This run uses the IHP SG13G2 PDK with a modified .lib file. The gates' delay, capacitance and power values were changed, so the results differ from those of the original IHP SG13G2. The other PDK files (.lef, .gds, wire RC) are unchanged.

### src/rtl/level_renderer.sv
// level_renderer
//   640x480 VGA renderer for a tile-based level with three sprites.
//   Scan counters walk an 800x525 frame.  Tile row/col come from
//   BLOCK_WIDTH-sized sub-counters, so no divider is needed.  A two-stage
//   pipeline looks up the tile and sprite hits in stage 1 and resolves the
//   colour in stage 2.  Sync and blank are delayed by two cycles so they
//   stay aligned with rgb.
//
// Ports
//   vga_clock    pixel clock, the only clock
//   reset        asynchronous, active-low reset
//   background   tile map, background[row][col], 8-bit tile codes
//   mario_*, goomba_*, goomba_2*   sprite top-left positions (signed 32-bit)
//   win, lose    level state overlays
//   hsync/vsync  active-low syncs
//   blank_n      high while rgb carries an active pixel
//   rgb          4:4:4 colour
//   frame_start  one-cycle pulse when the output pixel is (0,0)
module level_renderer #(
  parameter logic [7:0] BDR = 8'd0,
  parameter logic [7:0] SKY = 8'd1,
  parameter logic [7:0] BLK = 8'd2,
  parameter logic [7:0] GND = 8'd3,
  parameter logic [7:0] TKN = 8'd4,
  parameter logic [7:0] CK1 = 8'd5,
  parameter logic [7:0] CK2 = 8'd6,
  parameter int CHARACTER_WIDTH = 42,
  parameter int SCREEN_WIDTH    = 640,
  parameter int SCREEN_HEIGHT   = 480,
  parameter int BLOCK_WIDTH     = 40
) (
  input  logic                     vga_clock,
  input  logic                     reset,
  input  logic [11:0][16:0][7:0]   background,
  input  logic signed [31:0]       mario_x,
  input  logic signed [31:0]       mario_y,
  input  logic signed [31:0]       goomba_x,
  input  logic signed [31:0]       goomba_y,
  input  logic signed [31:0]       goomba_2x,
  input  logic signed [31:0]       goomba_2y,
  input  logic                     win,
  input  logic                     lose,
  output logic                     hsync,
  output logic                     vsync,
  output logic                     blank_n,
  output logic [11:0]              rgb,
  output logic                     frame_start
);

  localparam logic [9:0] H_LAST       = 10'd799;
  localparam logic [9:0] V_LAST       = 10'd524;
  localparam logic [9:0] H_SYNC_FIRST = 10'd656;
  localparam logic [9:0] H_SYNC_LAST  = 10'd751;
  localparam logic [9:0] V_SYNC_FIRST = 10'd490;
  localparam logic [9:0] V_SYNC_LAST  = 10'd491;
  localparam logic [9:0] H_ACTIVE     = 10'(SCREEN_WIDTH);
  localparam logic [9:0] V_ACTIVE     = 10'(SCREEN_HEIGHT);

  localparam int              SUB_W    = $clog2(BLOCK_WIDTH);
  localparam logic [SUB_W-1:0] SUB_LAST = SUB_W'(BLOCK_WIDTH - 1);

  // Parking position: far off-screen, so nothing is drawn before the first latch.
  localparam logic signed [31:0] OFF_SCREEN = 32'sd1000;

  localparam logic [11:0] C_LOSE   = 12'hF00;
  localparam logic [11:0] C_WIN    = 12'h0F0;
  localparam logic [11:0] C_MARIO  = 12'hF00;
  localparam logic [11:0] C_GOOMBA = 12'h840;

  // ---------------------------------------------------------------------------
  // Scan counters and tile-coordinate sub-counters
  // ---------------------------------------------------------------------------
  logic [9:0]       hc, vc;
  logic [SUB_W-1:0] hsub, vsub;
  logic [4:0]       col;   // reaches 19 in horizontal blanking
  logic [3:0]       row;   // reaches 13 in vertical blanking

  // NOTE: state registers use non-blocking assignments so every flop samples
  // pre-edge values; blocking here would let one counter see another's update.
  always_ff @(posedge vga_clock or negedge reset) begin
    if (!reset) begin
      hc   <= '0;
      vc   <= '0;
      hsub <= '0;
      vsub <= '0;
      col  <= '0;
      row  <= '0;
    end else if (hc == H_LAST) begin
      hc   <= '0;
      hsub <= '0;
      col  <= '0;
      if (vc == V_LAST) begin
        vc   <= '0;
        vsub <= '0;
        row  <= '0;
      end else begin
        vc <= vc + 10'd1;
        if (vsub == SUB_LAST) begin
          vsub <= '0;
          row  <= row + 4'd1;
        end else begin
          vsub <= vsub + 1'b1;
        end
      end
    end else begin
      hc <= hc + 10'd1;
      if (hsub == SUB_LAST) begin
        hsub <= '0;
        col  <= col + 5'd1;
      end else begin
        hsub <= hsub + 1'b1;
      end
    end
  end

  // ---------------------------------------------------------------------------
  // Frame-synchronous snapshot of sprite positions and overlays.
  // Taken at the first vblank pixel so a frame is always drawn from one set.
  // ---------------------------------------------------------------------------
  logic signed [31:0] mario_x_l, mario_y_l, goomba_x_l, goomba_y_l;
  logic signed [31:0] goomba_2x_l, goomba_2y_l;
  logic               win_l, lose_l;

  always_ff @(posedge vga_clock or negedge reset) begin
    if (!reset) begin
      mario_x_l   <= OFF_SCREEN;
      mario_y_l   <= OFF_SCREEN;
      goomba_x_l  <= OFF_SCREEN;
      goomba_y_l  <= OFF_SCREEN;
      goomba_2x_l <= OFF_SCREEN;
      goomba_2y_l <= OFF_SCREEN;
      win_l       <= 1'b0;
      lose_l      <= 1'b0;
    end else if (hc == 10'd0 && vc == V_ACTIVE) begin
      mario_x_l   <= mario_x;
      mario_y_l   <= mario_y;
      goomba_x_l  <= goomba_x;
      goomba_y_l  <= goomba_y;
      goomba_2x_l <= goomba_2x;
      goomba_2y_l <= goomba_2y;
      win_l       <= win;
      lose_l      <= lose;
    end
  end

  // ---------------------------------------------------------------------------
  // Stage 0: combinational decode of the current scan position
  // ---------------------------------------------------------------------------
  function automatic logic sprite_hit(input logic signed [31:0] px,
                                      input logic signed [31:0] py,
                                      input logic signed [31:0] sx,
                                      input logic signed [31:0] sy);
    return (sx >= px) && (sx < px + CHARACTER_WIDTH) &&
           (sy >= py) && (sy < py + CHARACTER_WIDTH);
  endfunction

  logic signed [31:0] hc_s, vc_s;
  logic               active_s0, hsync_s0, vsync_s0, first_s0;
  logic               mario_s0, goomba_s0;
  logic [7:0]         tile_s0;

  assign hc_s = {22'd0, hc};
  assign vc_s = {22'd0, vc};

  // NOTE: every always_comb output is given a default before any branch so no
  // path leaves it unassigned, which would otherwise infer a latch.
  always_comb begin
    active_s0 = (hc < H_ACTIVE) && (vc < V_ACTIVE);
    hsync_s0  = !((hc >= H_SYNC_FIRST) && (hc <= H_SYNC_LAST));
    vsync_s0  = !((vc >= V_SYNC_FIRST) && (vc <= V_SYNC_LAST));
    first_s0  = (hc == 10'd0) && (vc == 10'd0);
    mario_s0  = sprite_hit(mario_x_l, mario_y_l, hc_s, vc_s);
    goomba_s0 = sprite_hit(goomba_x_l, goomba_y_l, hc_s, vc_s) ||
                sprite_hit(goomba_2x_l, goomba_2y_l, hc_s, vc_s);
    tile_s0   = BDR;
    // Inside the active area col stays in 0..15, so the spare column 16 of the
    // map is never read for display.
    if (active_s0) tile_s0 = background[row][col];
  end

  // ---------------------------------------------------------------------------
  // Stage 1: tile code, hit flags, active and sync
  // ---------------------------------------------------------------------------
  logic [7:0] tile_s1;
  logic       mario_s1, goomba_s1, active_s1, hsync_s1, vsync_s1, first_s1;

  always_ff @(posedge vga_clock or negedge reset) begin
    if (!reset) begin
      tile_s1   <= '0;
      mario_s1  <= 1'b0;
      goomba_s1 <= 1'b0;
      active_s1 <= 1'b0;
      hsync_s1  <= 1'b1;
      vsync_s1  <= 1'b1;
      first_s1  <= 1'b0;
    end else begin
      tile_s1   <= tile_s0;
      mario_s1  <= mario_s0;
      goomba_s1 <= goomba_s0;
      active_s1 <= active_s0;
      hsync_s1  <= hsync_s0;
      vsync_s1  <= vsync_s0;
      first_s1  <= first_s0;
    end
  end

  // ---------------------------------------------------------------------------
  // Stage 2: colour resolution and output registers
  // ---------------------------------------------------------------------------
  function automatic logic [11:0] tile_colour(input logic [7:0] code);
    case (code)
      BDR:     return 12'h000;
      SKY:     return 12'h5AF;
      BLK:     return 12'hA52;
      GND:     return 12'h6A2;
      TKN:     return 12'hFD0;
      CK1:     return 12'h888;
      CK2:     return 12'hFFF;
      default: return 12'hF0F;
    endcase
  endfunction

  logic [11:0] pixel_s1;

  always_comb begin
    pixel_s1 = 12'h000;
    if (active_s1) begin
      if (lose_l)         pixel_s1 = C_LOSE;
      else if (win_l)     pixel_s1 = C_WIN;
      else if (mario_s1)  pixel_s1 = C_MARIO;
      else if (goomba_s1) pixel_s1 = C_GOOMBA;
      else                pixel_s1 = tile_colour(tile_s1);
    end
  end

  always_ff @(posedge vga_clock or negedge reset) begin
    if (!reset) begin
      rgb         <= 12'h000;
      hsync       <= 1'b1;
      vsync       <= 1'b1;
      blank_n     <= 1'b0;
      frame_start <= 1'b0;
    end else begin
      rgb         <= pixel_s1;
      hsync       <= hsync_s1;
      vsync       <= vsync_s1;
      blank_n     <= active_s1;
      frame_start <= first_s1;
    end
  end

endmodule

### config.mk
export PLATFORM = ihp-sg13g2
export DESIGN_NAME = level_renderer
export DESIGN_NICKNAME = d
export VERILOG_FILES = /design/src/rtl/level_renderer.sv
export SDC_FILE = /design/constraint.sdc
export NUM_CORES = 1
export LEC_CHECK = 0
export ABC_AREA = 0
export BUFFER_PORTS_ARGS = -buffer_cell sg13g2_buf_2
export CORE_AREA = 22 22 600 603
export CTS_CLUSTER_DIAMETER = 120
export CTS_CLUSTER_SIZE = 4
export DETAILED_ROUTE_END_ITERATION = 10
export DIE_AREA = 0 0 622 625
export GPL_TIMING_DRIVEN = 1
export LIB_FILES = /design/modified/sg13g2_stdcell_typ_1p20V_25C.lib
export PLACE_DENSITY_LB_ADDON = 0.08
export SLEW_MARGIN = 20
export SYNTH_ARGS = -nofsm -noshare
export SYNTH_HDL_FRONTEND = slang
export SYNTH_SLANG_ARGS = --single-unit
### constraint.sdc
create_clock -name vga_clock -period 2.3 [get_ports vga_clock]
set_input_delay 0.46 -clock vga_clock [delete_from_list [all_inputs] [get_ports vga_clock]]
set_output_delay 0.46 -clock vga_clock [all_outputs]
set_load 0.01 [all_outputs]
### ihp-sg13g2_excerpts/config.mk
# Excerpt of ihp-sg13g2/config.mk
# A value set with ?= is a default, which the design's own settings replace.
export DONT_USE_CELLS += \
sg13g2_lgcp_1 \
sg13g2_sighold \
sg13g2_slgcp_1 \
sg13g2_dfrbp_2
export IO_PLACER_V ?= Metal2
export IO_PLACER_H ?= Metal3
export CORE_MARGIN ?= 17.5
export PLACE_DENSITY ?= 0.65
export MIN_ROUTING_LAYER    ?= Metal2
export MAX_ROUTING_LAYER    ?= Metal5
### ihp-sg13g2_excerpts/tech.lef
# Excerpt of ihp-sg13g2/lef/sg13g2_tech.lef
LAYER Metal1
  TYPE ROUTING ;
  DIRECTION HORIZONTAL ;
  PITCH 0.42 ;
  WIDTH 0.16 ;
END Metal1
LAYER Metal2
  TYPE ROUTING ;
  DIRECTION VERTICAL ;
  PITCH 0.48 ;
  WIDTH 0.20 ;
END Metal2
LAYER Metal3
  TYPE ROUTING ;
  DIRECTION HORIZONTAL ;
  PITCH 0.42 ;
  WIDTH 0.20 ;
END Metal3
LAYER Metal4
  TYPE ROUTING ;
  DIRECTION VERTICAL ;
  PITCH 0.48 ;
  WIDTH 0.20 ;
END Metal4
LAYER Metal5
  TYPE ROUTING ;
  DIRECTION HORIZONTAL ;
  PITCH 0.42 ;
  WIDTH 0.20 ;
END Metal5
# Excerpt of ihp-sg13g2/lef/sg13g2_stdcell.lef
SITE CoreSite
  CLASS CORE ;
  SIZE 0.48 BY 3.78 ;
END CoreSite
### ihp-sg13g2_excerpts/setRC.tcl
# Excerpt of ihp-sg13g2/setRC.tcl
# Resistance in kohm and capacitance in pF, per um of wire. Final timing uses extracted values instead.
set_layer_rc -layer Metal2 -resistance 2.53519E-03 -capacitance 1.69121E-04
set_layer_rc -layer Metal3 -resistance 1.54329E-03 -capacitance 1.82832E-04
set_layer_rc -layer Metal4 -resistance 6.31424E-04 -capacitance 1.66454E-04
set_layer_rc -layer Metal5 -resistance 6.84051E-04 -capacitance 8.57431E-05
set_wire_rc -signal -resistance 2.07259E-03 -capacitance 1.73072E-04
set_wire_rc -clock -resistance 2.48603E-03 -capacitance 1.44812E-04
### ihp-sg13g2_excerpts/modified/cells.lib
/* Modified .lib (not the original IHP SG13G2 values) */
/* An excerpt, not the whole library; the values are the modified ones that the flow read. It holds,
   for a selection of cell families, the type with the most total area after synthesis (run 1). Some
   cells of the worst setup path after layout (run 1) are included. Delay tables are given for some
   arcs of that path, cut to the rows and columns near its slews and loads. Of an arc's conditions,
   only those that set its delay on the path are kept. Further tables are examples, with their first
   few index points only. Everything else is left out. */
/* /design/modified/sg13g2_stdcell_typ_1p20V_25C.lib (modified) */
library (sg13g2_stdcell_typ_1p20V_25C) {
  delay_model : table_lookup;
  capacitive_load_unit (1,pf);
  leakage_power_unit : "1pW";
  time_unit : "1ns";
  voltage_unit : "1V";
  nom_voltage : 1.2;
  power_lut_template (POWER_7x7ds1) {
    variable_1 : input_transition_time;
    variable_2 : total_output_net_capacitance;
  }
  lu_table_template (TIMING_DELAY_7x7ds1) {
    variable_1 : input_net_transition;
    variable_2 : total_output_net_capacitance;
  }
  power_lut_template (passive_POWER_7x1ds1) {
    variable_1 : input_transition_time;
  }
  cell (sg13g2_a21oi_1) {
    area : 9.072;
    cell_leakage_power : 108.753;
    pin (Y) {
      direction : "output";
      function : "!((A1*A2)+B1)";
      timing () {
        related_pin : "B1";
        timing_sense : negative_unate;
        timing_type : combinational;
        when : "(A1 * !A2)";
        cell_rise (TIMING_DELAY_7x7ds1) {
          index_1 ("0.0186, 0.0966, 0.174");
          index_2 ("0.001, 0.0234, 0.039");
          values ( \
            "0.035844, 0.144084, 0.217453", \
            "0.0578941, 0.172626, 0.246195", \
            "0.0713309, 0.199846, 0.274182" \
          );
        }
      }
    }
    pin (A1) {
      direction : "input";
      capacitance : 0.0036167;
      rise_capacitance : 0.0035831;
      fall_capacitance : 0.0036503;
    }
    pin (A2) {
      direction : "input";
      capacitance : 0.00365939;
      rise_capacitance : 0.00371498;
      fall_capacitance : 0.00360379;
    }
    pin (B1) {
      direction : "input";
      capacitance : 0.00345395;
      rise_capacitance : 0.00353856;
      fall_capacitance : 0.00336935;
    }
  }
  cell (sg13g2_and2_1) {
    area : 9.072;
    cell_leakage_power : 63.3006;
    pin (X) {
      direction : "output";
      function : "(A*B)";
      timing () {
        related_pin : "A";
        timing_sense : positive_unate;
        timing_type : combinational;
        cell_rise (TIMING_DELAY_7x7ds1) {
          index_1 ("0.0186, 0.0966, 0.174");
          index_2 ("0.001, 0.0234");
          values ( \
            "0.0576788, 0.117521", \
            "0.0856839, 0.146373", \
            "0.104062, 0.16547" \
          );
        }
      }
    }
    pin (A) {
      direction : "input";
      capacitance : 0.0032799;
      rise_capacitance : 0.00328224;
      fall_capacitance : 0.00327755;
    }
    pin (B) {
      direction : "input";
      capacitance : 0.00327159;
      rise_capacitance : 0.00334045;
      fall_capacitance : 0.00320273;
    }
  }
  cell (sg13g2_buf_1) {
    area : 7.2576;
    cell_leakage_power : 77.2219;
    pin (X) {
      direction : "output";
      function : "A";
      internal_power () {
        related_pin : "A";
        rise_power (POWER_7x7ds1) {
          index_1 ("0.0186, 0.0966, 0.174");
          index_2 ("0.001, 0.0234, 0.039");
          values ( \
            "0.00325722, 0.00349092, 0.00348492", \
            "0.00310254, 0.00329409, 0.00333787", \
            "0.00312419, 0.00326471, 0.00326963" \
          );
        }
      }
    }
    pin (A) {
      direction : "input";
      capacitance : 0.00233129;
      rise_capacitance : 0.00236151;
      fall_capacitance : 0.00230107;
    }
  }
  cell (sg13g2_buf_2) {
    area : 9.072;
    pin (X) {
      direction : "output";
      function : "A";
      timing () {
        related_pin : "A";
        timing_sense : positive_unate;
        timing_type : combinational;
        cell_rise (TIMING_DELAY_7x7ds1) {
          index_1 ("0.0186, 0.0966, 0.174");
          index_2 ("0.001, 0.0468, 0.078, 0.1296");
          values ( \
            "0.045976, 0.103486, 0.139373, 0.198373", \
            "0.0766769, 0.135073, 0.170921, 0.22988", \
            "0.0965411, 0.156152, 0.192055, 0.251086" \
          );
        }
      }
    }
    pin (A) {
      direction : "input";
      capacitance : 0.00269784;
      rise_capacitance : 0.00274289;
      fall_capacitance : 0.00265279;
    }
  }
  cell (sg13g2_dfrbpq_1) {
    area : 48.9888;
    cell_leakage_power : 265.468;
    pin (Q) {
      direction : "output";
      function : "IQ";
    }
    pin (CLK) {
      direction : "input";
      capacitance : 0.00304665;
      rise_capacitance : 0.00326629;
      fall_capacitance : 0.0027904;
      internal_power () {
        rise_power (passive_POWER_7x1ds1) {
          index_1 ("0.0186, 0.0966, 0.174");
          values ( \
            "0.00938978, 0.00906142, 0.00908386" \
          );
        }
      }
    }
    pin (D) {
      direction : "input";
      capacitance : 0.00156158;
      rise_capacitance : 0.00155048;
      fall_capacitance : 0.00157269;
    }
    pin (RESET_B) {
      direction : "input";
      capacitance : 0.00559533;
      rise_capacitance : 0.00560625;
      fall_capacitance : 0.00558622;
    }
    ff (IQ,IQN) {
      clear : "RESET_B'";
      clocked_on : "CLK";
      next_state : "D";
    }
  }
  cell (sg13g2_dfrbpq_2) {
    area : 50.8032;
    pin (Q) {
      direction : "output";
      function : "IQ";
      timing () {
        related_pin : "CLK";
        timing_sense : non_unate;
        timing_type : rising_edge;
        cell_rise (TIMING_DELAY_7x7ds1) {
          index_1 ("0.0186, 0.0966");
          index_2 ("0.0468, 0.078");
          values ( \
            "0.212928, 0.251696", \
            "0.246339, 0.285077" \
          );
        }
      }
    }
    pin (CLK) {
      direction : "input";
      capacitance : 0.00305697;
      rise_capacitance : 0.00327698;
      fall_capacitance : 0.00280028;
    }
    pin (D) {
      direction : "input";
      capacitance : 0.00156561;
      rise_capacitance : 0.00155466;
      fall_capacitance : 0.00157656;
    }
    pin (RESET_B) {
      direction : "input";
      capacitance : 0.00564379;
      rise_capacitance : 0.00565519;
      fall_capacitance : 0.0056343;
    }
    ff (IQ,IQN) {
      clear : "RESET_B'";
      clocked_on : "CLK";
      next_state : "D";
    }
  }
  cell (sg13g2_inv_1) {
    area : 5.4432;
    cell_leakage_power : 47.8824;
    pin (Y) {
      direction : "output";
      function : "!(A)";
      timing () {
        related_pin : "A";
        timing_sense : negative_unate;
        timing_type : combinational;
        cell_rise (TIMING_DELAY_7x7ds1) {
          index_1 ("0.0186, 0.0966, 0.174");
          index_2 ("0.001, 0.0234");
          values ( \
            "0.0183026, 0.0755582", \
            "0.0354517, 0.113367", \
            "0.0440188, 0.143317" \
          );
        }
      }
    }
    pin (A) {
      direction : "input";
      capacitance : 0.00358431;
      rise_capacitance : 0.003649;
      fall_capacitance : 0.00351964;
    }
  }
  cell (sg13g2_mux4_1) {
    area : 38.1024;
    cell_leakage_power : 437.077;
    pin (X) {
      direction : "output";
      function : "(A0*(!S0*!S1))+(A1*(S0*!S1))+(A2*(!S0*S1))+(A3*(S0*S1))";
      timing () {
        related_pin : "A2";
        timing_sense : positive_unate;
        timing_type : combinational;
        cell_fall (TIMING_DELAY_7x7ds1) {
          index_1 ("0.0966, 0.174, 0.3294");
          index_2 ("0.0234, 0.039");
          values ( \
            "0.33098, 0.377812", \
            "0.360829, 0.407795", \
            "0.412538, 0.460174" \
          );
        }
      }
      internal_power () {
        related_pin : "S1";
        rise_power (POWER_7x7ds1) {
          index_1 ("0.0186, 0.0966, 0.174");
          index_2 ("0.001, 0.0234");
          values ( \
            "0.00520553, 0.00541497", \
            "0.00541091, 0.00566459", \
            "0.00560127, 0.00579314" \
          );
        }
      }
    }
    pin (A0) {
      direction : "input";
      capacitance : 0.00250416;
      rise_capacitance : 0.00254329;
      fall_capacitance : 0.00246503;
    }
    pin (A1) {
      direction : "input";
      capacitance : 0.00248377;
      rise_capacitance : 0.0025205;
      fall_capacitance : 0.00244705;
    }
    pin (A2) {
      direction : "input";
      capacitance : 0.00250295;
      rise_capacitance : 0.00254052;
      fall_capacitance : 0.00246537;
    }
    pin (A3) {
      direction : "input";
      capacitance : 0.00255853;
      rise_capacitance : 0.00259505;
      fall_capacitance : 0.002522;
    }
    pin (S0) {
      direction : "input";
      capacitance : 0.0074239;
      rise_capacitance : 0.00884759;
      fall_capacitance : 0.00600021;
    }
    pin (S1) {
      direction : "input";
      capacitance : 0.00451624;
      rise_capacitance : 0.00456597;
      fall_capacitance : 0.00446652;
    }
  }
  cell (sg13g2_nand2_1) {
    area : 7.2576;
    cell_leakage_power : 48.7474;
    pin (Y) {
      direction : "output";
      function : "!(A*B)";
      timing () {
        related_pin : "A";
        timing_sense : negative_unate;
        timing_type : combinational;
        cell_rise (TIMING_DELAY_7x7ds1) {
          index_1 ("0.0186, 0.0966");
          index_2 ("0.001, 0.0234, 0.039");
          values ( \
            "0.020219, 0.0773057, 0.115785", \
            "0.038898, 0.115267, 0.155119" \
          );
        }
      }
    }
    pin (A) {
      direction : "input";
      capacitance : 0.00291479;
      rise_capacitance : 0.00295692;
      fall_capacitance : 0.00287266;
    }
    pin (B) {
      direction : "input";
      capacitance : 0.0030079;
      rise_capacitance : 0.00312699;
      fall_capacitance : 0.0028888;
    }
  }
  cell (sg13g2_nor2_1) {
    area : 7.2576;
    cell_leakage_power : 67.168;
    pin (Y) {
      direction : "output";
      function : "!(A+B)";
    }
    pin (A) {
      direction : "input";
      capacitance : 0.00301027;
      rise_capacitance : 0.00298206;
      fall_capacitance : 0.00303849;
    }
    pin (B) {
      direction : "input";
      capacitance : 0.00288987;
      rise_capacitance : 0.00296284;
      fall_capacitance : 0.00281689;
    }
  }
  cell (sg13g2_nor2b_1) {
    area : 9.072;
    pin (Y) {
      direction : "output";
      function : "!(A+!B_N)";
      timing () {
        related_pin : "B_N";
        timing_sense : positive_unate;
        timing_type : combinational;
        cell_fall (TIMING_DELAY_7x7ds1) {
          index_1 ("0.0966, 0.174");
          index_2 ("0.001, 0.0234, 0.039");
          values ( \
            "0.115405, 0.184369, 0.228211", \
            "0.141318, 0.211507, 0.255433" \
          );
        }
      }
    }
    pin (A) {
      direction : "input";
      capacitance : 0.00289425;
      rise_capacitance : 0.00296741;
      fall_capacitance : 0.00282108;
    }
    pin (B_N) {
      direction : "input";
      capacitance : 0.00224327;
      rise_capacitance : 0.00227317;
      fall_capacitance : 0.00221338;
    }
  }
  cell (sg13g2_o21ai_1) {
    area : 9.072;
    cell_leakage_power : 97.5128;
    pin (Y) {
      direction : "output";
      function : "!((A1+A2)*B1)";
      timing () {
        related_pin : "A2";
        timing_sense : negative_unate;
        timing_type : combinational;
        cell_fall (TIMING_DELAY_7x7ds1) {
          index_1 ("0.0186, 0.0966, 0.174");
          index_2 ("0.001, 0.0234");
          values ( \
            "0.0318511, 0.108275", \
            "0.0506781, 0.13668", \
            "0.0609698, 0.160098" \
          );
        }
      }
    }
    pin (A1) {
      direction : "input";
      capacitance : 0.00394471;
      rise_capacitance : 0.00405309;
      fall_capacitance : 0.00383634;
    }
    pin (A2) {
      direction : "input";
      capacitance : 0.0039085;
      rise_capacitance : 0.00412722;
      fall_capacitance : 0.00368978;
    }
    pin (B1) {
      direction : "input";
      capacitance : 0.00375527;
      rise_capacitance : 0.00386056;
      fall_capacitance : 0.00364998;
    }
  }
  cell (sg13g2_or2_1) {
    area : 9.072;
    cell_leakage_power : 101.108;
    pin (X) {
      direction : "output";
      function : "(A+B)";
      timing () {
        related_pin : "A";
        timing_sense : positive_unate;
        timing_type : combinational;
        cell_rise (TIMING_DELAY_7x7ds1) {
          index_1 ("0.0186, 0.0966");
          index_2 ("0.001, 0.0234");
          values ( \
            "0.0428387, 0.0929792", \
            "0.0710831, 0.121621" \
          );
        }
      }
    }
    pin (A) {
      direction : "input";
      capacitance : 0.00266625;
      rise_capacitance : 0.00265604;
      fall_capacitance : 0.00267645;
    }
    pin (B) {
      direction : "input";
      capacitance : 0.00248089;
      rise_capacitance : 0.00253688;
      fall_capacitance : 0.00242489;
    }
  }
  cell (sg13g2_xnor2_1) {
    area : 14.5152;
    cell_leakage_power : 165.552;
    pin (Y) {
      direction : "output";
      function : "!(A^B)";
      timing () {
        related_pin : "A";
        timing_sense : non_unate;
        timing_type : combinational;
        cell_rise (TIMING_DELAY_7x7ds1) {
          index_1 ("0.0186, 0.0966");
          index_2 ("0.001, 0.0234");
          values ( \
            "0.0549401, 0.188279", \
            "0.0827572, 0.220769" \
          );
        }
      }
    }
    pin (A) {
      direction : "input";
      capacitance : 0.00618397;
      rise_capacitance : 0.00622048;
      fall_capacitance : 0.00614746;
    }
    pin (B) {
      direction : "input";
      capacitance : 0.00559714;
      rise_capacitance : 0.00562057;
      fall_capacitance : 0.00557371;
    }
  }
}
Results with the modified .lib:
The excerpt's cells in the synthesized netlist (run 1)

Instances and area:

| cell type                     | number | area of all instances (um^2) |
|---|---|---|
| mux4_1                        | 524    | 19965.7 |
| dfrbpq_1                      | 264    | 12933.0 |
| buf_1                         | 260    | 1887.0 |
| o21ai_1                       | 156    | 1415.2 |
| a21oi_1                       | 143    | 1297.3 |
| nor2_1                        | 150    | 1088.6 |
| nand2_1                       | 114    | 827.4 |
| buf_2                         | 64     | 580.6 |
| xnor2_1                       | 34     | 493.5 |
| inv_1                         | 75     | 408.2 |
| and2_1                        | 37     | 335.7 |
| nor2b_1                       | 32     | 290.3 |
| or2_1                         | 13     | 117.9 |
| types not in the excerpt (23) | 522    | 6966.0 |
| all cells                     | 2388   | 48606.5 |

Slew, load and delay along the final worst setup path (run 1)

Extracted parasitics: loads include the wires, and delays are computed at the effective capacitance, not at the whole load.

Kind: register to register
Launch clock arrival: 0.2620 ns

Arc by arc:

| cell type | pins     | transitions  | wire delay to the input (ns) | slew at the input (ns) | fanout | output load (pF) | arc delay (ns) | arrival at the output (ns) |
|---|---|---|---|---|---|---|---|---|
| dfrbpq_2  | CLK -> Q | rise -> rise | 0.0000                       | 0.0170                 | 4      | 0.0549           | 0.2216         | 0.4835 |
| buf_8     | A -> X   | rise -> rise | 0.0009                       | 0.1054                 | 8      | 0.1167           | 0.1101         | 0.5945 |
| buf_8     | A -> X   | rise -> rise | 0.0132                       | 0.0650                 | 8      | 0.0692           | 0.0858         | 0.6934 |
| buf_2     | A -> X   | rise -> rise | 0.0017                       | 0.0391                 | 7      | 0.0782           | 0.1471         | 0.8423 |
| mux4_1    | S0 -> X  | rise -> fall | 0.0015                       | 0.1353                 | 1      | 0.0370           | 0.4235         | 1.2673 |
| mux4_1    | A2 -> X  | fall -> fall | 0.0019                       | 0.1616                 | 1      | 0.0290           | 0.3723         | 1.6415 |
| nor2b_1   | B_N -> Y | fall -> fall | 0.0014                       | 0.1389                 | 1      | 0.0069           | 0.1479         | 1.7909 |
| a21oi_1   | B1 -> Y  | fall -> rise | 0.0001                       | 0.0834                 | 1      | 0.0107           | 0.1033         | 1.8943 |
| mux4_1    | A0 -> X  | rise -> rise | 0.0002                       | 0.0963                 | 1      | 0.0146           | 0.2558         | 2.1503 |
| buf_2     | A -> X   | rise -> rise | 0.0003                       | 0.0952                 | 1      | 0.0053           | 0.0816         | 2.2322 |
| o21ai_1   | A2 -> Y  | rise -> fall | 0.0000                       | 0.0216                 | 1      | 0.0023           | 0.0370         | 2.2693 |

Arrival time: 2.2693 ns
Required time: 2.4610 ns
Setup slack: 0.1917 ns

Results with the modified .lib:
==> qor.csv, run 1 <==
stage;metric;value;unit
logic_synthesis;Syn. warnings;1;
logic_synthesis;syn_nets;4216;
timing;Final min period;2.11;ns
die;Site Rows;153;
detailed_routing;drt pass-1 iters;5;
cells_and_area;fill count;23800;
placed_design;Place WS;0.0340;ns
detailed_routing;average vias per placed instance;7.23;
worst_setup_path;most used cell, CP;mux4_1;
timing;Final setup viols;0;
clock_network;worst skew pair latency;0.29;ns
detailed_routing;Remaining DRCs;0;
detailed_routing;DR iter-0 viols;3179;
clock_network;H-tree Lvls;4;
worst_setup_path;Max FO, Critical Path;8;
detailed_routing;total number of vias;32500;
logic_synthesis;Mapped Area;0.0486;mm2
global_routing;gr usage total;0.139;
logic_synthesis;Synth cell types;36;
outcome;failing checks;fanout limit;
worst_setup_path;CP arrival;2.27;ns
worst_setup_path;crit end category;flop;
flow_run;Max Cap Violations;0;
worst_setup_path;reg2reg start;row[0];
cells_and_area;Layout Nets;6227;
timing;Max Clock Freq;474;MHz
die;io pins;1844;
global_routing;first-pass GRT wire length;516000;um
detailed_routing;DRT antenna net count;0;
timing;max_slew headroom;0.813;
global_routing;Overflow after GRT;0;
detailed_routing;Routed WL;435000;um
timing;Tcrit/Tclk final;0.917;
placed_design;final RePlAce weighted congestion;0.808;
detailed_routing;routed len/inst;96.7;um
pwr;VDD IR max;6.32;mV
clock_network;clock root buffer;buf_16;
outcome;status;finished with violations;
worst_setup_path;CP max stage cell;mux4_1;
clock_network;TritonCTS clock tree;built;
placed_design;DP Wirelength;404000;um
worst_setup_path;CP Cell Sequence;buf_8 -> buf_8 -> buf_2 -> mux4_1 -> mux4_1 -> nor2b_1 -> a21oi_1 -> mux4_1 -> buf_2 -> o21ai_1;
logic_synthesis;post-synth top area cell;mux4_1;
timing;RSZ-0062 raised after global routing;false;
worst_setup_path;Startpoint Class;flop;
cells_and_area;final instance area;0.0713;mm2
min_path;Min-Delay Path Class;reg2reg;
worst_setup_path;Critical R2R Capture;tile_s1[1];
cells_and_area;layout cell share with drive strength beyond 1;0.468;
timing;slack of the critical path;0.192;ns
clock_network;clock-pin transition on the worst setup and hold timing paths;0.02;ns
timing;max-slew violation count;0;
worst_setup_path;R2R depth;10;
die;Initial Utilization;0.145;
min_path;WHS Path Cells;0;
clock_network;CTS resizes;0;
clock_network;CTS sink cnt;264;
worst_setup_path;CP Data Required Time;2.46;ns
die;core area;0.334;mm2
pwr;Leak;8990;nW
clock_network;clk buf depth;3;
cells_and_area;area grow syn2layout;46.6;%
timing;setup TNS;0;ns
logic_synthesis;register area share after synthesis;0.266;
placed_design;DP Area;0.0664;mm2
timing;worst-case clock skew;0.0267;ns
placed_design;IO Port Bufs;1843;
clock_network;TritonCTS Buffers;85;
logic_synthesis;Yosys reg bits;264;
die;die footprint;0.389;mm2
logic_synthesis;Mapped Avg Cell Area;20.4;um2
min_path;WHS Endpoint;vsync;
clock_network;cts hold-fix bufs;0;
global_routing;largest net degree at the start of global routing;17;
cells_and_area;Reg area;0.0129;mm2
logic_synthesis;post-synth top area share;0.411;
die;Die Height;625;um
worst_setup_path;Crit Path Class;reg2reg;
timing;Worst Max-Slew Pin Slew;0.468;ns
worst_setup_path;largest stage delay on the critical path;0.42;ns
pwr;PwrDens;178;mW/mm2
clock_network;postcts setup bufs;0;
logic_synthesis;synth top area cells;mux4_1 (41%), dfrbpq_1 (27%), mux2_1 (5.6%);
timing;max-fanout violation count;2;
cells_and_area;multi-input logic area;0.0326;mm2
logic_synthesis;post-synthesis instance total;2388;
worst_setup_path;internal reg-to-reg setup slack;0.19;ns
logic_synthesis;leading register cell type out of synthesis;dfrbpq_1;
die;Horiz. Die Dim;622;um
min_path;HP Start;vsync_s1;
die;TAP cells;0;
global_routing;vias in the first global route;34100;
global_routing;initial antenna violation count;209;
timing;Fin. Hold Viols;0;
==> how the worst max path moves through the flow <==
stage	start	end	depth (start not counted)
2_1_floorplan	row[0]	tile_s1[0]	9
3_3_place_gp	row[0]	tile_s1[1]	10
3_5_place_dp	row[0]	tile_s1[1]	10
4_1_cts	row[0]	tile_s1[1]	10
5_1_grt	hc[2]	row[3]	9
6_report	row[0]	tile_s1[1]	10
==> cell families after synthesis <==
family / count (synthesis) / share of synthesized area
buffers and inverters: 409 / 0.0634
DFF: 264 / 0.266
muxes: 675 / 0.467
AOI/OAI and AO/OA: 390 / 0.0795
and+or+nand+nor: 605 / 0.110
xor gates and xnor gates: 45 / 0.0134
==> metrics by stage <==
step / cells / total power [mW] / hold slack [ns] / utilization
after floorplan: 2388 / 5.50 / 0.163 / -
after global placement: 4312 / 6.84 / 0.165 / 0.199
after detailed placement: 4312 / 6.84 / 0.172 / 0.199
after CTS: 4415 / 12.8 / 0.177 / 0.212
after global routing: 4492 / 13.1 / 0.161 / 0.213
final: 4497 / 12.7 / 0.179 / 0.213
==> critical path, delay by kind of cell, from the launching register on <==
family / cells / cell delay, ns
mux: 3 / 1.05
buf+inv: 4 / 0.43
compound gates: 2 / 0.14
flops: 1 / 0.22
simple gates: 1 / 0.15
==> layout make-up <==
| type | count | area share |
|---|---|---|
| Multi-Input combinational cell | 1715 | 0.458 |
| Timing Repair Buffer | 2257 | 0.287 |
| Sequential cell | 264 | 0.182 |
| Clock buffer | 97 | 0.0618 |
| Antenna cell | 82 | 0.00626 |
| Inverter | 76 | 0.00583 |
| Clock inverter | 6 | 0.000509 |
==> sequential cells by signal, indices dropped and copies added, names as in the netlist, 10 cells and up <==
signal / flops
hc: 10
goomba_2y_l: 32
goomba_2x_l: 32
mario_x_l: 32
vc: 10
rgb: 11
goomba_x_l: 32
goomba_y_l: 32
mario_y_l: 32
==> power by group <==
part	switching, mW	internal (mW)
sequential	0.00672	5.16
clock	2.37	3.49
combinational	0.944	0.713
total	3.32	9.36
==> cell usage in the layout (no fill, tap or decap), types with 42 or more instances in the layout <==
| cell type | instances |
|---|---|
| buf_16 | 97 |
| a21oi_1 | 143 |
| nor4_1 | 43 |
| nand4_1 | 54 |
| mux4_1 | 524 |
| mux2_1 | 151 |
| antennanp | 82 |
| nand2_1 | 114 |
| nand3_1 | 42 |
| nor3_1 | 42 |
| buf_2 | 1914 |
| dfrbpq_1 | 263 |
| o21ai_1 | 156 |
| inv_1 | 79 |
| nor2_1 | 150 |
| buf_1 | 299 |
==> Yosys cell counts, types with 7 or more instances <==
library cell,number
and4_1,7
nor3_1,43
o21ai_1,156
a21o_1,23
or2_1,13
nand2b_1,37
nor4_1,43
nand4_1,54
dfrbpq_1,264
xnor2_1,34
mux2_1,151
nand3_1,42
a21oi_1,143
buf_2,64
nor2_1,150
buf_1,260
nand2_1,114
nor2b_1,32
and2_1,37
inv_1,75
nand3b_1,11
a22oi_1,35
xor2_1,11
a221oi_1,33
or3_1,7
mux4_1,524
==> layer usage <==
| metal | vias up | GRT usage | wire (um) |
|---|---|---|---|
| Metal5 | - | 0.00204 | 2710 |
| Metal4 | 274 | 0.0248 | 26100 |
| Metal3 | 1496 | 0.236 | 203000 |
| Metal1 | 14300 | - | - |
| Metal2 | 16400 | 0.299 | 203000 |
Note: power is estimated with default switching activity, not from simulation.
==> run 2, diff against run 1 <==
--- a/config.mk
+++ b/config.mk
@@ -7,11 +7,13 @@
 export LEC_CHECK = 0
 export ABC_AREA = 0
 export BUFFER_PORTS_ARGS = -buffer_cell sg13g2_buf_2
-export CORE_AREA = 22 22 600 603
+export CELL_PAD_IN_SITES_DETAIL_PLACEMENT = 0
+export CELL_PAD_IN_SITES_GLOBAL_PLACEMENT = 1
+export CORE_AREA = 22 22 613 616
 export CTS_CLUSTER_DIAMETER = 120
 export CTS_CLUSTER_SIZE = 4
 export DETAILED_ROUTE_END_ITERATION = 10
-export DIE_AREA = 0 0 622 625
+export DIE_AREA = 0 0 635 638
 export GPL_TIMING_DRIVEN = 1
 export LIB_FILES = /design/modified/sg13g2_stdcell_typ_1p20V_25C.lib
 export PLACE_DENSITY_LB_ADDON = 0.08
Results with the modified .lib:
==> qor.csv, run 2 (synthesis gave the netlist of run 1 again) <==
stage;metric;value;unit;change
timing;max-slew violation count;0;;unchanged
outcome;status;finished with violations;;
cells_and_area;most frequent cells in the layout;buf_2 (1,920), mux4_1 (524), buf_1 (301), dfrbpq_1 (263), o21ai_1 (156);;
clock_network;clock-pin transition on the worst setup and hold timing paths;0.02;ns;about the same
placed_design;IO Port Bufs;1843;;unchanged
worst_setup_path;R2R depth;8;;-2
pwr;Comb power frac;0.133;;+0.002
pwr;Int Pwr;9.36;mW;about the same
clock_network;clk buf depth;3;;unchanged
timing;Tcrit/Tclk final;0.956;;+0.0398
worst_setup_path;Startpoint Class;flop;;
pwr;clock share of power;0.462;;about the same
global_routing;initial antenna violation count;197;;-5.7%
die;Site Rows;156;;+2.0%
detailed_routing;routed len/inst;105;um;+8.2%
pwr;VDD IR max;13.9;mV;+120%
placed_design;final RePlAce weighted congestion;0.800;;-0.94%
global_routing;largest net degree at the start of global routing;17;;unchanged
die;Horiz. Die Dim;635;um;+2.1%
timing;setup TNS;0;ns;unchanged
die;Initial Utilization;0.140;;-0.00593
cells_and_area;layout cell share with drive strength beyond 1;0.467;;-0.000951
die;io pins;1844;;unchanged
timing;worst-case clock skew;0.0199;ns;-0.00675 ns
placed_design;Placed Instances;4307;;-0.12%
pwr;switching pwr;3.40;mW;+2.5%
pwr;Leak;9450;nW;+5.1%
worst_setup_path;Crit Path Class;reg2reg;;
worst_setup_path;CP Data Required Time;2.46;ns;about the same
worst_setup_path;crit end category;flop;;
cells_and_area;multi-input logic area;0.0326;mm2;about the same
detailed_routing;Remaining DRCs;0;;unchanged
timing;Final min period;2.20;ns;+0.0915 ns
outcome;failing checks;fanout limit;;
pwr;Sw Share;0.266;;+0.00477
clock_network;worst skew pair latency;0.29;ns;about the same
cells_and_area;Reg area;0.0129;mm2;unchanged
timing;Max Clock Freq;455;MHz;-4.2%
die;Die Height;638;um;+2.1%
clock_network;clock root buffer;buf_16;;
worst_setup_path;CP startpoint;row[0];;
detailed_routing;total number of vias;33200;;+2.1%
global_routing;gr usage total;0.143;;+0.00463
timing;Worst Max-Slew Pin Slew;0.515;ns;+0.0465 ns
worst_setup_path;Max FO, Critical Path;8;;unchanged
timing;RSZ-0062 raised after global routing;false;;
cells_and_area;commonest non-fill, non-tap cell in the layout;buf_2;;
die;die footprint;0.405;mm2;+4.2%
global_routing;vias in the first global route;34400;;+0.99%
pwr;Flop pwr share;0.405;;-0.002
detailed_routing;DR iter-0 viols;3196;;+0.53%
die;core area;0.348;mm2;+4.2%
cells_and_area;Layout Nets;6222;;-0.080%
clock_network;H-tree Lvls;4;;unchanged
clock_network;TritonCTS clock tree;built;;
clock_network;CTS sink cnt;264;;unchanged
min_path;Min-Delay Path Class;reg2reg;;
timing;max_slew headroom;0.795;;-0.0186
detailed_routing;DRT antenna net count;0;;unchanged
placed_design;DP Wirelength;436000;um;+7.9%
worst_setup_path;Critical R2R Capture;tile_s1[2];;
worst_setup_path;CP arrival;2.36;ns;+0.09 ns
worst_setup_path;Setup crit end;tile_s1[2];;
detailed_routing;Routed WL;468000;um;+7.6%
timing;Fin. Hold Viols;0;;unchanged
die;TAP cells;0;;unchanged
clock_network;postcts setup bufs;0;;unchanged
timing;Final setup viols;0;;unchanged
global_routing;Overflow after GRT;0;;unchanged
cells_and_area;Non-Filler Instances;4474;;-0.51%
cells_and_area;area grow syn2layout;45.9;%;
worst_setup_path;internal reg-to-reg setup slack;0.10;ns;-0.09 ns
timing;max-fanout violation count;1;;-1
worst_setup_path;reg2reg start;row[0];;
cells_and_area;fill count;25100;;+5.2%
detailed_routing;average vias per placed instance;7.43;;+2.6%
global_routing;first-pass GRT wire length;551000;um;+6.7%
pwr;PwrDens;180;mW/mm2;+1.1%
flow_run;Max Cap Violations;0;;unchanged
clock_network;cts hold-fix bufs;0;;unchanged
detailed_routing;drt pass-1 iters;7;;+2
clock_network;TritonCTS Buffers;85;;unchanged
## run 2: cell types whose count changed in the layout (fill, tap and decap cells not counted)
cell,delta
inv_2,+1
inv_1,-2
buf_4,-2
buf_8,-11
nor3_2,-1
antennanp,-17
nor3_1,+1
buf_1,+2
buf_2,+6
## run 2: power by group through the flow
| stage | Sequential (mW) | Combinational [mW] | Clock [mW] |
|---|---|---|---|
| after floorplan | 5.19 | 0.312 | 0 |
| after global placement | 5.20 | 1.67 | 0 |
| after detailed placement | 5.20 | 1.67 | 0 |
| after CTS | 5.17 | 1.67 | 6.00 |
| after global routing | 5.17 | 1.79 | 6.26 |
| final | 5.17 | 1.70 | 5.90 |
## run 2: how the worst min path moves through the flow
stage | from | to | slack, ns | depth (start not counted)
global placement | hsync_s1 | hsync | 0.16 | 0
floorplan | first_s1 | frame_start | 0.16 | 0
detailed placement | first_s1 | frame_start | 0.16 | 0
finish | first_s1 | frame_start | 0.17 | 0
global route | goomba_x[3] | goomba_x_l[3] | 0.13 | 2
CTS | goomba_x[3] | goomba_x_l[3] | 0.13 | 2
## run 2: routing by layer
metal | vias up | GRT usage | routed length [um]
Metal1 | 14300 | - | -
Metal4 | 355 | 0.0217 | 25800
Metal2 | 17000 | 0.308 | 216000
Metal3 | 1598 | 0.247 | 221000
Metal5 | - | 0.00385 | 4690
## run 2: repair_timing
item,in CTS,in global routing
setup endpoints to repair,2,2
pin swaps,0,2
resized for setup,1,2
## run 2: cell type report
type                            instances  area share
Multi-Input combinational cell       1715       0.460
Timing Repair Buffer                 2252       0.285
Sequential cell                       264       0.182
Clock buffer                           97      0.0620
Inverter                               76     0.00586
Antenna cell                           65     0.00499
Clock inverter                          5    0.000460
## run 2: worst max-delay path: stages (launching register included)
cell and delay, ns:
dfrbpq_2 0.21, buf_8 0.11, buf_1 0.21, buf_1 0.31, mux4_1 0.37, mux4_1 0.32
mux4_1 0.31, a22oi_1 0.17, o21ai_1 0.06
## run 2: metrics by stage
stage	hold WS, ns	cell area (um2)	util	setup slack [ns]	power, mW
after global routing	0.135	70900	0.204	0.00298	13.2
final	0.168	70900	0.204	0.100	12.8
after floorplan	0.163	48600	-	0.558	5.50
after global placement	0.164	66100	0.190	0.0296	6.87
after CTS	0.134	70600	0.203	0.0656	12.8
after detailed placement	0.164	66100	0.190	0.0409	6.86
